==> config.mk <==
export PLATFORM = ihp-sg13g2
export DESIGN_NAME = tx_gearbox
export DESIGN_NICKNAME = d
export VERILOG_FILES = /design/src/rtl/gearbox_pkg.sv /design/src/rtl/tx_gearbox.sv
export SDC_FILE = /design/constraint.sdc
export NUM_CORES = 1
export LEC_CHECK = 0
export BUFFER_PORTS_ARGS = -buffer_cell sg13g2_buf_4
export CAP_MARGIN = 20
export CORE_MARGIN = 20
export CORE_UTILIZATION = 30
export CTS_BUF_LIST = sg13g2_buf_8 sg13g2_buf_16
export DETAILED_ROUTE_END_ITERATION = 6
export PLACE_DENSITY = 0.49
export SYNTH_ARGS = -nofsm -noshare
export SYNTH_HDL_FRONTEND = slang
export SYNTH_SLANG_ARGS = --single-unit
==> constraint.sdc <==
create_clock -name i_txc -period 3.2 [get_ports i_txc]
set_input_delay 0.16 -clock i_txc [delete_from_list [all_inputs] [get_ports i_txc]]
set_output_delay 0.16 -clock i_txc [all_outputs]
set_load 0.01 [all_outputs]
==> src/rtl/gearbox_pkg.sv <==
// Shared gearbox sizing constants and the 33-cycle frame classification.
package gearbox_pkg;

  localparam int GB_SEQ_MAX = 32;
  localparam int GB_BUF_W   = 96;
  localparam int GB_BLOCK_W = 66;
  localparam int GB_WORD_W  = 32;

  localparam int GB_SEQ_W  = 6;
  // Fill arithmetic is one bit wider than the buffer range to expose overflow.
  localparam int GB_FILL_W = 8;

  localparam logic [GB_SEQ_W-1:0] GB_SEQ_LAST = GB_SEQ_W'(GB_SEQ_MAX);

  typedef enum logic [1:0] {
    CYC_A,
    CYC_B,
    CYC_PAUSE
  } gb_cyc_e;

  function automatic gb_cyc_e gb_cycle(input logic [GB_SEQ_W-1:0] seq);
    if (seq == GB_SEQ_LAST) return CYC_PAUSE;
    if (!seq[0])            return CYC_A;
    return CYC_B;
  endfunction

endpackage

==> src/rtl/tx_gearbox.sv <==
// 66-to-32 bit TX gearbox: packs 64b/66b blocks into a 32-bit serializer word stream,
// pausing upstream one cycle in 33. Define TX_GEARBOX_SEQ_OUT_EN to expose o_sequence.
module tx_gearbox
  import gearbox_pkg::*;
(
  input  logic        i_txc,
  input  logic        i_reset,
  input  logic        i_init_done,
  input  logic [63:0] i_txd,
  input  logic [1:0]  i_tx_header,
`ifdef TX_GEARBOX_SEQ_OUT_EN
  output logic [5:0]  o_sequence,
`endif
  output logic        o_tx_pause,
  output logic [31:0] o_txd
);

  localparam logic [GB_FILL_W-1:0] FILL_BLOCK = GB_FILL_W'(GB_BLOCK_W);
  localparam logic [GB_FILL_W-1:0] FILL_WORD  = GB_FILL_W'(GB_WORD_W);
  localparam logic [GB_FILL_W-1:0] FILL_MAX   = GB_FILL_W'(GB_BUF_W);

  logic [GB_SEQ_W-1:0]  seq;
  logic [GB_SEQ_W-1:0]  seq_nxt;
  logic [GB_FILL_W-1:0] fill;
  logic [GB_FILL_W-1:0] fill_app;
  logic [GB_BUF_W-1:0]  gb_buf;
  logic [GB_BUF_W-1:0]  merged;
  logic                 ovf;
  logic                 err_ovf;
  gb_cyc_e              cyc;

  function automatic logic [GB_BUF_W-1:0] buf_insert(
    input logic [GB_BUF_W-1:0]   b,
    input logic [GB_BLOCK_W-1:0] blk,
    input logic [GB_FILL_W-1:0]  at
  );
    return b | ({{(GB_BUF_W-GB_BLOCK_W){1'b0}}, blk} << at);
  endfunction

  always_comb begin
    cyc      = gb_cycle(seq);
    merged   = gb_buf;
    fill_app = fill;
    if (cyc == CYC_A) begin
      merged   = buf_insert(gb_buf, {i_txd, i_tx_header}, fill);
      fill_app = fill + FILL_BLOCK;
    end
    ovf     = (fill_app > FILL_MAX) || (fill_app < FILL_WORD);
    seq_nxt = (cyc == CYC_PAUSE) ? '0 : seq + GB_SEQ_W'(1);
  end

  always_ff @(posedge i_txc or posedge i_reset) begin
    if (i_reset) begin
      seq        <= '0;
      fill       <= '0;
      gb_buf     <= '0;
      o_txd      <= '0;
      o_tx_pause <= 1'b0;
      err_ovf    <= 1'b0;
    end else if (!i_init_done) begin
      seq        <= '0;
      fill       <= '0;
      gb_buf     <= '0;
      o_txd      <= '0;
      o_tx_pause <= 1'b0;
    end else begin
      seq        <= seq_nxt;
      fill       <= fill_app - FILL_WORD;
      gb_buf     <= merged >> GB_WORD_W;
      o_txd      <= merged[GB_WORD_W-1:0];
      o_tx_pause <= (seq_nxt == GB_SEQ_LAST);
      err_ovf    <= err_ovf | ovf;
    end
  end

`ifdef TX_GEARBOX_SEQ_OUT_EN
  assign o_sequence = seq;
`endif

  // Unreachable with correct fill accounting; flags buffer sizing faults.
  err_ovf_never: assert property (@(posedge i_txc) disable iff (i_reset) !err_ovf);

endmodule
# == Word level (Yosys, flattened, before mapping) ==
# Cells that the tools add are included.
# totals
word_cells,29
latchBits,0
inputBits,69
rom_bits,0
output_inout_bits,33
ff_bits,143
ramBits,0
mem_count,0
# op_classes
order_cmp,0
reduce_logical,1
div,0
n_mux,15
eq_ne,3
add_sub_neg,3
n_shift,1
multipliers,0
bitwise,1
# op_table
operator,n
$mux 96,1
$or 96x96->96,1
$shl 66x8->96,1
$mux 64,1
$mux 32,1
$mux 8,2
$eq 6x6->1 const B,2
$mux 6,2
$add 8x7->8 const B,1
$mux 2,4
$sub 8x6->8 const B,1
$add 6x1->6 const B,1
$mux 1,4
$eq 2x2->1 const B,1
$logic_not 2->1,1

# == Depth between registers and ports, before layout ==
# Gate-level depths: netlist of run 1.
# logic_depth
depth_word,9
ltp_mapped,9

# == Worst setup path after synthesis of run 1 ==
# OpenSTA, ideal clock, no wires.
# synth_timing
kind,reg2reg
startpoint,register fill[2]
endpoint,register gb_buf[25]
arrival_time_ps,1097
setup_time_ps,119
period_less_slack_ps,1216
path_slack_ps,1984
stages_incl_launch_ff,8
path_cell_list,dfrbpq_1 -> buf_8 -> buf_16 -> buf_8 -> mux4_1 -> mux2_1 -> mux4_1 -> a21o_1
# synth_between
elab_chain_cells,4
# synth_rtl
element,line,rtl
"start, declared",tx_gearbox.sv:24,logic [GB_FILL_W-1:0] fill;
"start signal, assigned",tx_gearbox.sv:68,fill <= fill_app - FILL_WORD;
$shl 66x8->96,tx_gearbox.sv:37,"return b | ({{(GB_BUF_W-GB_BLOCK_W){1'b0}}, blk} << at);"
$or 96x96->96,tx_gearbox.sv:37,
$mux 96,tx_gearbox.sv:44,if (cyc == CYC_A) begin
$mux 64,tx_gearbox.sv:60,end else if (!i_init_done) begin
"end signal, assigned",tx_gearbox.sv:69,gb_buf <= merged >> GB_WORD_W;
"end, declared",tx_gearbox.sv:26,logic [GB_BUF_W-1:0] gb_buf;
# No other way between the ends.

# == Worst setup path after layout of run 1 ==
# layout_timing
startpoint,register fill[4]
endpoint,register gb_buf[10]
# The elaborated chain is that of the path after synthesis.

==> reports/metrics.yaml, run 1 <==
placed_design:
  gp_congestion: 0.558
  placement.io_buffers: 101
  placed_area_sq_um: 18300
  dp_cells: 1078
  dp_hpwl_mm: 40.7
  pre_cts_ws_ns: 1.25
sta:
  period_needed_ns: 1.96
  timing.final.ws_setup_ns: 1.24
  clock-skew-final_ns: 0.0114
  rsz0062_at_grt: "false"
  drv_fanout: 1
  timing.final.max_slew_violations: 0
  finalSetupViolCount: 0
  clock.fmax_mhz: 511
  post-route-period-util: 0.611
  slew_headroom: 0.801
  hold_violations: 0
  whs_ns: 0.0514
  tightest_slew_ns: 0.498
  setup_tns_ns: 0
layout:
  fin_cells: 1097
  final_util: 0.340
  nets: 1166
  antenna_cells: 0
  final_cell_area_sq_um: 19000
  drive_gt1_frac: 0.132
  area_growth_pct: 10.6
  final.fill_count: 3624
yosys:
  synthCells: 954
  ys_ff_latch: 110
  avgSynthCellArea_sq_um: 18.0
  yosys.cell_types.count: 39
  synth_flop_cell: "dfrbpq_1"
  ys_top_cells_by_count: "mux2_1 (142), dfrbpq_1 (110), mux4_1 (79), nor2_1 (79), a21oi_1 (77)"
  synth_top_area_frac: 0.313
  syn-cell-area_sq_um: 17200
  ys_seq_area_frac: 0.313
  synthTopCellsByArea: "dfrbpq_1 (31%), mux4_1 (18%), mux2_1 (15%)"
  yosysTopAreaCell: "dfrbpq_1"
  ys_warn_count: 1
  yosys.cell_count.top_type: "mux2_1"
  synth_nets: 1023
drt:
  routedWlPerCell_microns: 44.3
  post_drt_via_cell_ratio: 7.57
  drt-pass1-iter-count: 5
  ant_nets: 0
  drc_errors: 0
  vias: 8302
  drt-initial-drc-count: 492
  wl_mm: 48.5
  metal3_length_mm: 25.4
  wl_metal4_mm: 1.52
  wl_metal2_mm: 21.6
outcome:
  violations: "max-fanout violations"
  status: "finished with violations"
power:
  p_switching_mw: 1.15
  p_leak_nw: 2420
  ir_worst_vdd_mv: 4.09
  power_frac_seq: 0.461
  p_sw_frac: 0.250
  p_total_mw: 4.60
  comb_power_share: 0.289
  p_per_area_nw_per_um2: 242
  p_clk_frac: 0.250
  p_int_mw: 3.45
clock_network:
  path_clk_slew_ns: 0.03
  clock-sinks: 110
  clock_latency_ns: 0.31
  holdBufCountCts: 0
  cts_tree: "done"
  cts_setup_buffers: 0
  clockRootBuffer: "buf_8"
  clockBufferDepth: 2
  cts_buffers: 17
  cts_resized: 0
  h-tree-depth: 4
critical_path:
  crit_end: "gb_buf[10]$_DFF_PP0_"
  crit_fanout: 8
  rr_endpoint: "gb_buf[10]$_DFF_PP0_"
  reg2reg_setup_slack_ns: 1.24
  rr_startpoint: "fill[4]$_DFFE_PP0P_"
  criticalPathCategory: "flop to flop"
  crit_path_start_kind: "flop"
  timing.critical_path.from: "fill[4]$_DFFE_PP0P_"
  cp.required_ns: 3.39
  crit_arrival_ns: 2.14
  r2r_cells: 8
  endpoint_kind: "flop"
floorplanning:
  die_area_sq_um: 78100
  die_h_microns: 279
  rows: 62
  initial_utilization: 0.307
  tap_cells: 0
  boundaryPins: 102
  die_w_microns: 279
  coreArea_sq_um: 56000
run:
  max_cap_viol_count: 0
global_route:
  grt_pass1_vias: 8990
  grt_use_total: 0.0815
  grt.overflow.total: 0
  antenna_found_initial: 0
  grt_pass1_wl_mm: 70.4
  grt_max_degree: 17
worst_hold_path:
  hp-class: "input port to flop"
-- critical path: stages, from the launching register on --
cell,delay (ns)
dfrbpq_1,0.31
buf_1,0.22
buf_1,0.22
buf_1,0.26
mux4_1,0.22
mux2_1,0.19
mux2_1,0.19
a221oi_1,0.17
nor2_1,0.06
-- worst min path at each step --
stage,slack (ns),depth (start not counted),start,to
2_1_floorplan,0.25,2,gb_buf[0]$_DFF_PP0_,o_txd[0]$_DFF_PP0_
3_3_place_gp,0.26,2,gb_buf[30]$_DFF_PP0_,o_txd[30]$_DFF_PP0_
3_5_place_dp,0.26,2,gb_buf[28]$_DFF_PP0_,o_txd[28]$_DFF_PP0_
4_1_cts,0.03,3,i_init_done,gb_buf[0]$_DFF_PP0_
5_1_grt,0.05,3,i_init_done,gb_buf[0]$_DFF_PP0_
6_report,0.05,3,i_init_done,gb_buf[0]$_DFF_PP0_
-- final cells by class --
type	count	area, sq um	area share
clock buffers	17	749	0.0394
clock inverters	2	10.9	0.000572
multi-input cells	715	10300	0.543
repair buffers	227	2380	0.125
inverters	26	154	0.00811
flip-flops and latches	110	5390	0.283
-- layout by cell type, fill, tap and decap left out, drive strengths merged --
| master | synthesis | routed |
|---|---|---|
| a21o | 4 | 4 |
| a21oi | 77 | 77 |
| a221oi | 27 | 27 |
| a22oi | 39 | 39 |
| and2 | 23 | 23 |
| and3 | 2 | 2 |
| and4 | 2 | 2 |
| buf | 103 | 244 |
| dfrbpq | 110 | 110 |
| inv | 26 | 28 |
| mux2 | 149 | 149 |
| mux4 | 79 | 79 |
| nand2 | 50 | 50 |
| nand2b | 14 | 14 |
| nand3 | 37 | 37 |
| nand4 | 8 | 8 |
| nor2 | 82 | 82 |
| nor2b | 25 | 25 |
| nor3 | 17 | 17 |
| nor4 | 9 | 9 |
| o21ai | 54 | 54 |
| or2 | 5 | 5 |
| or3 | 1 | 1 |
| or4 | 1 | 1 |
| xnor2 | 6 | 6 |
| xor2 | 4 | 4 |
-- cell families after synthesis --
logic type,synth area share
AOI/OAI and AO/OA,0.119
DFF,0.313
and+or+nand+nor,0.140
xor gates and xnor gates,0.00844
buffers and inverters,0.0853
muxes,0.333
-- per-layer routing --
metal   share of wire  global-route usage  vias up
Metal1              -                   -     4017
Metal2           0.45               0.173     4063
Metal3           0.52               0.153      217
Metal4          0.031             0.00182        5
Metal5        0.00051                   0        -
-- sequential cells by signal (all words and copies together) (netlist names) --
register and cells:
fill 7, gb_buf 64, o_tx_pause 1, o_txd 32, seq 6
-- power by group through the flow --
stage / logic (mW) / clock network (mW) / registers (mW)
after floorplan: 0.925 / 0 / 2.14
after global placement: 1.33 / 0 / 2.14
after detailed placement: 1.32 / 0 / 2.14
after CTS: 1.32 / 1.17 / 2.12
after global routing: 1.43 / 1.22 / 2.13
final: 1.33 / 1.15 / 2.12
Note: power is estimated with default switching activity, not from simulation.
==> run 2, diff against run 1 <==
==> constraint.sdc (replaced) <==
create_clock -name i_txc -period 1.9 [get_ports i_txc]
set_input_delay 0.095 -clock i_txc [delete_from_list [all_inputs] [get_ports i_txc]]
set_output_delay 0.095 -clock i_txc [all_outputs]
set_load 0.01 [all_outputs]
==> run 2 against run 1 <==
Effect of this change:
- critical path depth is 1 lower
- total power is 70% higher
- routed wire length is 3.0% higher
- die area is the same
- critical path type unchanged
- the flow still finishes with violations (max-fanout violations)
==> reports/metrics.yaml, run 2 (same netlist as run 1, synthesis figures left out) <==
global_route:
  grt_pass1_vias: 9040  # was 8990
  antenna_found_initial: 0  # unchanged
  grt_max_degree: 17  # unchanged
  grt_pass1_wl_mm: 72.2  # was 70.4 mm
  grt_use_total: 0.0837  # was 0.0815
  grt.overflow.total: 0  # unchanged
critical_path:
  crit_arrival_ns: 1.93  # was 2.14 ns
  criticalPathCategory: "flop to flop"  # unchanged
  endpoint_kind: "flop"  # unchanged
  cp.required_ns: 2.08  # was 3.39 ns
  crit_fanout: 8  # unchanged
  crit_path_start_kind: "flop"  # unchanged
placed_design:
  dp_hpwl_mm: 41.7  # was 40.7 mm
  gp_congestion: 0.566  # was 0.558
  placement.io_buffers: 101  # unchanged
  pre_cts_ws_ns: 0.195  # was 1.25 ns
layout:
  area_growth_pct: 12.9  # was 10.6%
  drive_gt1_frac: 0.164  # was 0.132
  final.fill_count: 3617  # was 3624
  multi_input_area_sq_um: 10300  # unchanged
  regArea_sq_um: 5390  # unchanged
  top_regs: "gb_buf (64), o_txd (32), fill (7)"  # unchanged
  antenna_cells: 0  # unchanged
  largest_reg_flops: 64  # unchanged
  top_register: "gb_buf"  # unchanged
  final_common_cell: "mux2_1"  # unchanged
  nets: 1194  # was 1166
  mostFrequentLayoutCells: "mux2_1 (142), buf_1 (115), dfrbpq_1 (110), buf_4 (104)"  # was mux2_1 (142), buf_1 (126), dfrbpq_1 (110), buf_4 (101)
clock_network:
  cts_setup_buffers: 0  # unchanged
  holdBufCountCts: 1  # was 0
  clockBufferDepth: 2  # unchanged
  clock-sinks: 110  # unchanged
  path_clk_slew_ns: 0.03  # about the same
  cts_tree: "done"  # unchanged
  clock_latency_ns: 0.31  # about the same
  cts_buffers: 17  # unchanged
  h-tree-depth: 4  # unchanged
  cts_resized: 0  # unchanged
  clockRootBuffer: "buf_8"  # unchanged
drt:
  drt-initial-drc-count: 515  # was 492
  ant_nets: 0  # unchanged
  vias: 8432  # was 8302
  post_drt_via_cell_ratio: 7.50  # was 7.57
  routedWlPerCell_microns: 44.4  # was 44.3 microns
  drt-pass1-iter-count: 5  # unchanged
  wl_mm: 50.0  # was 48.5 mm
  drc_errors: 0  # unchanged
sta:
  clock-skew-final_ns: 0.0116  # was 0.0114 ns
  tightest_slew_ns: 0.450  # was 0.498 ns
  timing.final.ws_setup_ns: 0.149  # was 1.24 ns
  slew_headroom: 0.821  # was 0.801
  hold_violations: 0  # unchanged
  timing.final.max_slew_violations: 0  # unchanged
  post-route-period-util: 0.922  # was 0.611
  drv_fanout: 1  # unchanged
  clock.fmax_mhz: 571  # was 511 MHz
  finalSetupViolCount: 0  # unchanged
  rsz0062_at_grt: "false"  # unchanged
  setup_tns_ns: 0  # unchanged
  period_needed_ns: 1.75  # was 1.96 ns
power:
  p_total_mw: 7.80  # was 4.60 mW
  p_per_area_nw_per_um2: 402  # was 242 nW/um^2
  ir_worst_vdd_mv: 13.2  # was 4.09 mV
  p_leak_nw: 2400  # was 2420 nW
floorplanning:
  coreArea_sq_um: 56000  # unchanged
  die_w_microns: 279  # unchanged
  rows: 62  # unchanged
  boundaryPins: 102  # unchanged
  initial_utilization: 0.307  # unchanged
  tap_cells: 0  # unchanged
  die_h_microns: 279  # unchanged
  die_area_sq_um: 78100  # unchanged
outcome:
  violations: "max-fanout violations"  # unchanged
  status: "finished with violations"  # unchanged
run:
  max_cap_viol_count: 0  # unchanged
worst_hold_path:
  hp-class: "input port to asynchronous set/reset pin"  # was input port to flop
run 2: final cells by class:
cell class | count | share of cell area
clock buffer | 17 | 0.0386
clock inverter | 2 | 0.000561
inverter | 26 | 0.00804
multi-input combinational | 715 | 0.533
sequential | 110 | 0.278
timing repair buffer | 255 | 0.142
run 2: per-stage QoR:
step | std cells | utilization | hold WS [ns] | cell area [sq um]
2_1_floorplan | 954 | - | 0.244 | 17200
3_3_place_gp | 1105 | 0.333 | 0.259 | 18600
3_5_place_dp | 1105 | 0.333 | 0.262 | 18600
4_1_cts | 1125 | 0.346 | 0.0386 | 19400
5_1_grt | 1125 | 0.346 | 0.0574 | 19400
6_report | 1125 | 0.346 | 0.0684 | 19400
run 2: final timing paths:
path                                         to  cells after the start  slack (ns)           startpoint
min in group i_txc         gb_buf[62]$_DFF_PP0_                      3        0.08            i_txd[62]
max in group asynchronous  gb_buf[23]$_DFF_PP0_                      5        1.15              i_reset
setup / recovery           gb_buf[46]$_DFF_PP0_                      7        0.15  fill[2]$_DFFE_PP0P_
hold reg to reg              o_txd[9]$_DFF_PP0_                      2        0.27  gb_buf[9]$_DFF_PP0_
hold / removal              o_txd[28]$_DFF_PP0_                      2        0.07              i_reset
setup reg to reg           gb_buf[46]$_DFF_PP0_                      7        0.15  fill[2]$_DFFE_PP0P_
run 2: layer usage:
layer   up-vias  global-route usage  wire length, microns
Metal1     4063                   -                     -
Metal2     4096               0.180                 22100
Metal3      261               0.155                 25700
Metal4       12             0.00127                  2050
Metal5        -                   0                    78
run 2: critical path: stages (launching register included):
cell and delay [ns]:
dfrbpq_1 0.29, buf_2 0.19, buf_1 0.23, mux2_1 0.24, mux2_1 0.17, mux2_1 0.16, a221oi_1 0.25, nor4_1 0.09
run 2: where the power goes:
group / switching, mW / total, mW / internal [mW]
combinational: 1.22 / 2.30 / 1.08
sequential: 0.0763 / 3.58 / 3.50
clock: 0.660 / 1.93 / 1.26
==> run 3, diff against run 2 <==
==> constraint.sdc (replaced) <==
create_clock -name i_txc -period 1.83 [get_ports i_txc]
set_input_delay 0.0915 -clock i_txc [delete_from_list [all_inputs] [get_ports i_txc]]
set_output_delay 0.0915 -clock i_txc [all_outputs]
set_load 0.01 [all_outputs]
==> run 3 against run 2 <==
Effect of this change:
- register-to-register slack about the same
- sequential share of layout area shrank 0.13 points
- the flow still finishes with violations (max-fanout violations)
- total power rose by 4.2%
- maximum frequency increased by 4.1%
- combinational power up 4%
- critical path type unchanged
- routed wire length decreased by 0.28%
- clock skew rose by 0.0027 ns
- worst hold slack got worse by 0.0058 ns
- final area is 0.49% higher
==> reports/metrics.yaml, run 3 (same netlist as run 1, synthesis figures left out) <==
placed_design:
  pre_cts_ws_ns: 0.194  # was 0.195 ns
  dp_hpwl_mm: 41.8  # was 41.7 mm
  gp_congestion: 0.556  # was 0.566
  placed_area_sq_um: 18700  # was 18600 sq um
  placement.io_buffers: 101  # unchanged
sta:
  period_needed_ns: 1.68  # was 1.75 ns
  setup_tns_ns: 0  # unchanged
  drv_fanout: 1  # unchanged
  clock.fmax_mhz: 594  # was 571 MHz
  clock-skew-final_ns: 0.0143  # was 0.0116 ns
  rsz0062_at_grt: "false"  # unchanged
  hold_violations: 0  # unchanged
  finalSetupViolCount: 0  # unchanged
  slew_headroom: 0.801  # was 0.821
  post-route-period-util: 0.920  # was 0.922
  timing.final.max_slew_violations: 0  # unchanged
  timing.final.ws_setup_ns: 0.147  # was 0.149 ns
  tightest_slew_ns: 0.498  # was 0.450 ns
outcome:
  violations: "max-fanout violations"  # unchanged
  status: "finished with violations"  # unchanged
clock_network:
  cts_setup_buffers: 0  # unchanged
  clock_latency_ns: 0.31  # about the same
  cts_tree: "done"  # unchanged
  h-tree-depth: 4  # unchanged
  cts_resized: 0  # unchanged
  clockRootBuffer: "buf_8"  # unchanged
  cts_buffers: 17  # unchanged
  clock-sinks: 110  # unchanged
  clockBufferDepth: 2  # unchanged
  path_clk_slew_ns: 0.04  # was 0.03 ns
drt:
  wl_mm: 49.9  # was 50.0 mm
  drt-pass1-iter-count: 4  # was 5
  ant_nets: 0  # unchanged
  drc_errors: 0  # unchanged
  routedWlPerCell_microns: 44.0  # was 44.4 microns
  drt-initial-drc-count: 499  # was 515
  vias: 8420  # was 8432
  post_drt_via_cell_ratio: 7.43  # was 7.50
floorplanning:
  die_area_sq_um: 78100  # unchanged
  coreArea_sq_um: 56000  # unchanged
  rows: 62  # unchanged
  initial_utilization: 0.307  # unchanged
  tap_cells: 0  # unchanged
  die_w_microns: 279  # unchanged
  die_h_microns: 279  # unchanged
  boundaryPins: 102  # unchanged
global_route:
  grt_max_degree: 17  # unchanged
  grt.overflow.total: 0  # unchanged
  grt_pass1_vias: 9040  # unchanged
  grt_pass1_wl_mm: 72.3  # was 72.2 mm
  antenna_found_initial: 0  # unchanged
  grt_use_total: 0.0840  # was 0.0837
critical_path:
  endpoint_kind: "flop"  # unchanged
  crit_path_frequent_cell: "mux2_1"  # unchanged
  critPathMaxStageDelay_ns: 0.27  # was 0.29 ns
  crit_arrival_ns: 1.87  # was 1.93 ns
  critPathBufInv: 2  # unchanged
  cp_slowest_cell: "dfrbpq_1"  # unchanged
  criticalPathCategory: "flop to flop"  # unchanged
  path_cells: "buf_1 -> buf_1 -> mux2_1 -> mux2_1 -> mux2_1 -> a221oi_1 -> nor4_1"  # was buf_2 -> buf_1 -> mux2_1 -> mux2_1 -> mux2_1 -> a221oi_1 -> nor4_1
  cpLargestDelayFamily: "multiplexers"  # unchanged
  cp.required_ns: 2.01  # was 2.08 ns
  crit_path_start_kind: "flop"  # unchanged
  crit_fanout: 8  # unchanged
layout:
  final_common_cell: "mux2_1"  # unchanged
  top_regs: "gb_buf (64), o_txd (32), fill (7)"  # unchanged
  antenna_cells: 0  # unchanged
  final_cell_area_sq_um: 19500  # was 19400 sq um
  area_growth_pct: 13.4  # was 12.9%
  largest_reg_flops: 64  # unchanged
  final.fill_count: 3615  # was 3617
  drive_gt1_frac: 0.161  # was 0.164
  mostFrequentLayoutCells: "mux2_1 (142), buf_1 (125), dfrbpq_1 (110), buf_4 (106)"  # was mux2_1 (142), buf_1 (115), dfrbpq_1 (110), buf_4 (104)
  nets: 1202  # was 1194
  top_register: "gb_buf"  # unchanged
  final_util: 0.348  # was 0.346
worst_hold_path:
  hp-class: "input port to asynchronous set/reset pin"  # unchanged
power:
  ir_worst_vdd_mv: 19.2  # was 13.2 mV
  p_leak_nw: 2400  # about the same
  p_per_area_nw_per_um2: 417  # was 402 nW/um^2
run:
  max_cap_viol_count: 0  # unchanged
==> run 3: routing by layer <==
| layer | vias to the layer above | part of all wire | track usage | wire length, microns |
|---|---|---|---|---|
| Metal4 | 2 | 0.035 | 0.00204 | 1740 |
| Metal5 | - | 0.000080 | 0 | 4 |
| Metal2 | 4100 | 0.44 | 0.178 | 22100 |
| Metal1 | 4084 | - | - | - |
| Metal3 | 234 | 0.52 | 0.157 | 26000 |
==> run 3: area by class of cell <==
cell class | instances | area [sq um] | area share
clock inverters | 2 | 10.9 | 0.000558
multi-input cells | 715 | 10300 | 0.530
clock buffers | 17 | 749 | 0.0384
flip-flops and latches | 110 | 5390 | 0.276
repair buffers | 263 | 2860 | 0.147
inverters | 26 | 156 | 0.00800
==> run 3: path summary, 6_finish.rpt <==
kind | start | end | slack [ns] | cells past startpoint
max | fill[2]$_DFFE_PP0P_ | gb_buf[46]$_DFF_PP0_ | 0.15 | 7
min | i_reset | o_tx_pause$_DFF_PP0_ | 0.06 | 2
max reg2reg | fill[2]$_DFFE_PP0P_ | gb_buf[46]$_DFF_PP0_ | 0.15 | 7
min reg2reg | gb_buf[2]$_DFF_PP0_ | o_txd[2]$_DFF_PP0_ | 0.27 | 2
max in group asynchronous | i_reset | gb_buf[59]$_DFF_PP0_ | 1.15 | 4
min in group i_txc | i_txd[62] | gb_buf[62]$_DFF_PP0_ | 0.07 | 3
==> run 3: what timing repair did <==
item	4_1_cts	5_1_grt
hold endpoints to repair	3	0
hold buffers	1	0
setup endpoints to repair	0	0
==> run 3: stage by stage <==
stage	hold slack (ns)	std cells	power, mW
2_1_floorplan	0.240	954	5.35
3_3_place_gp	0.259	1113	6.13
3_5_place_dp	0.259	1113	6.12
4_1_cts	0.0481	1133	8.14
5_1_grt	0.0436	1133	8.44
6_report	0.0626	1133	8.13
==> run 3: power breakdown <==
group / total [mW] / internal [mW] / switching [mW]
clock network: 2.02 / 1.31 / 0.704
registers: 3.71 / 3.64 / 0.0734
logic: 2.40 / 1.13 / 1.27
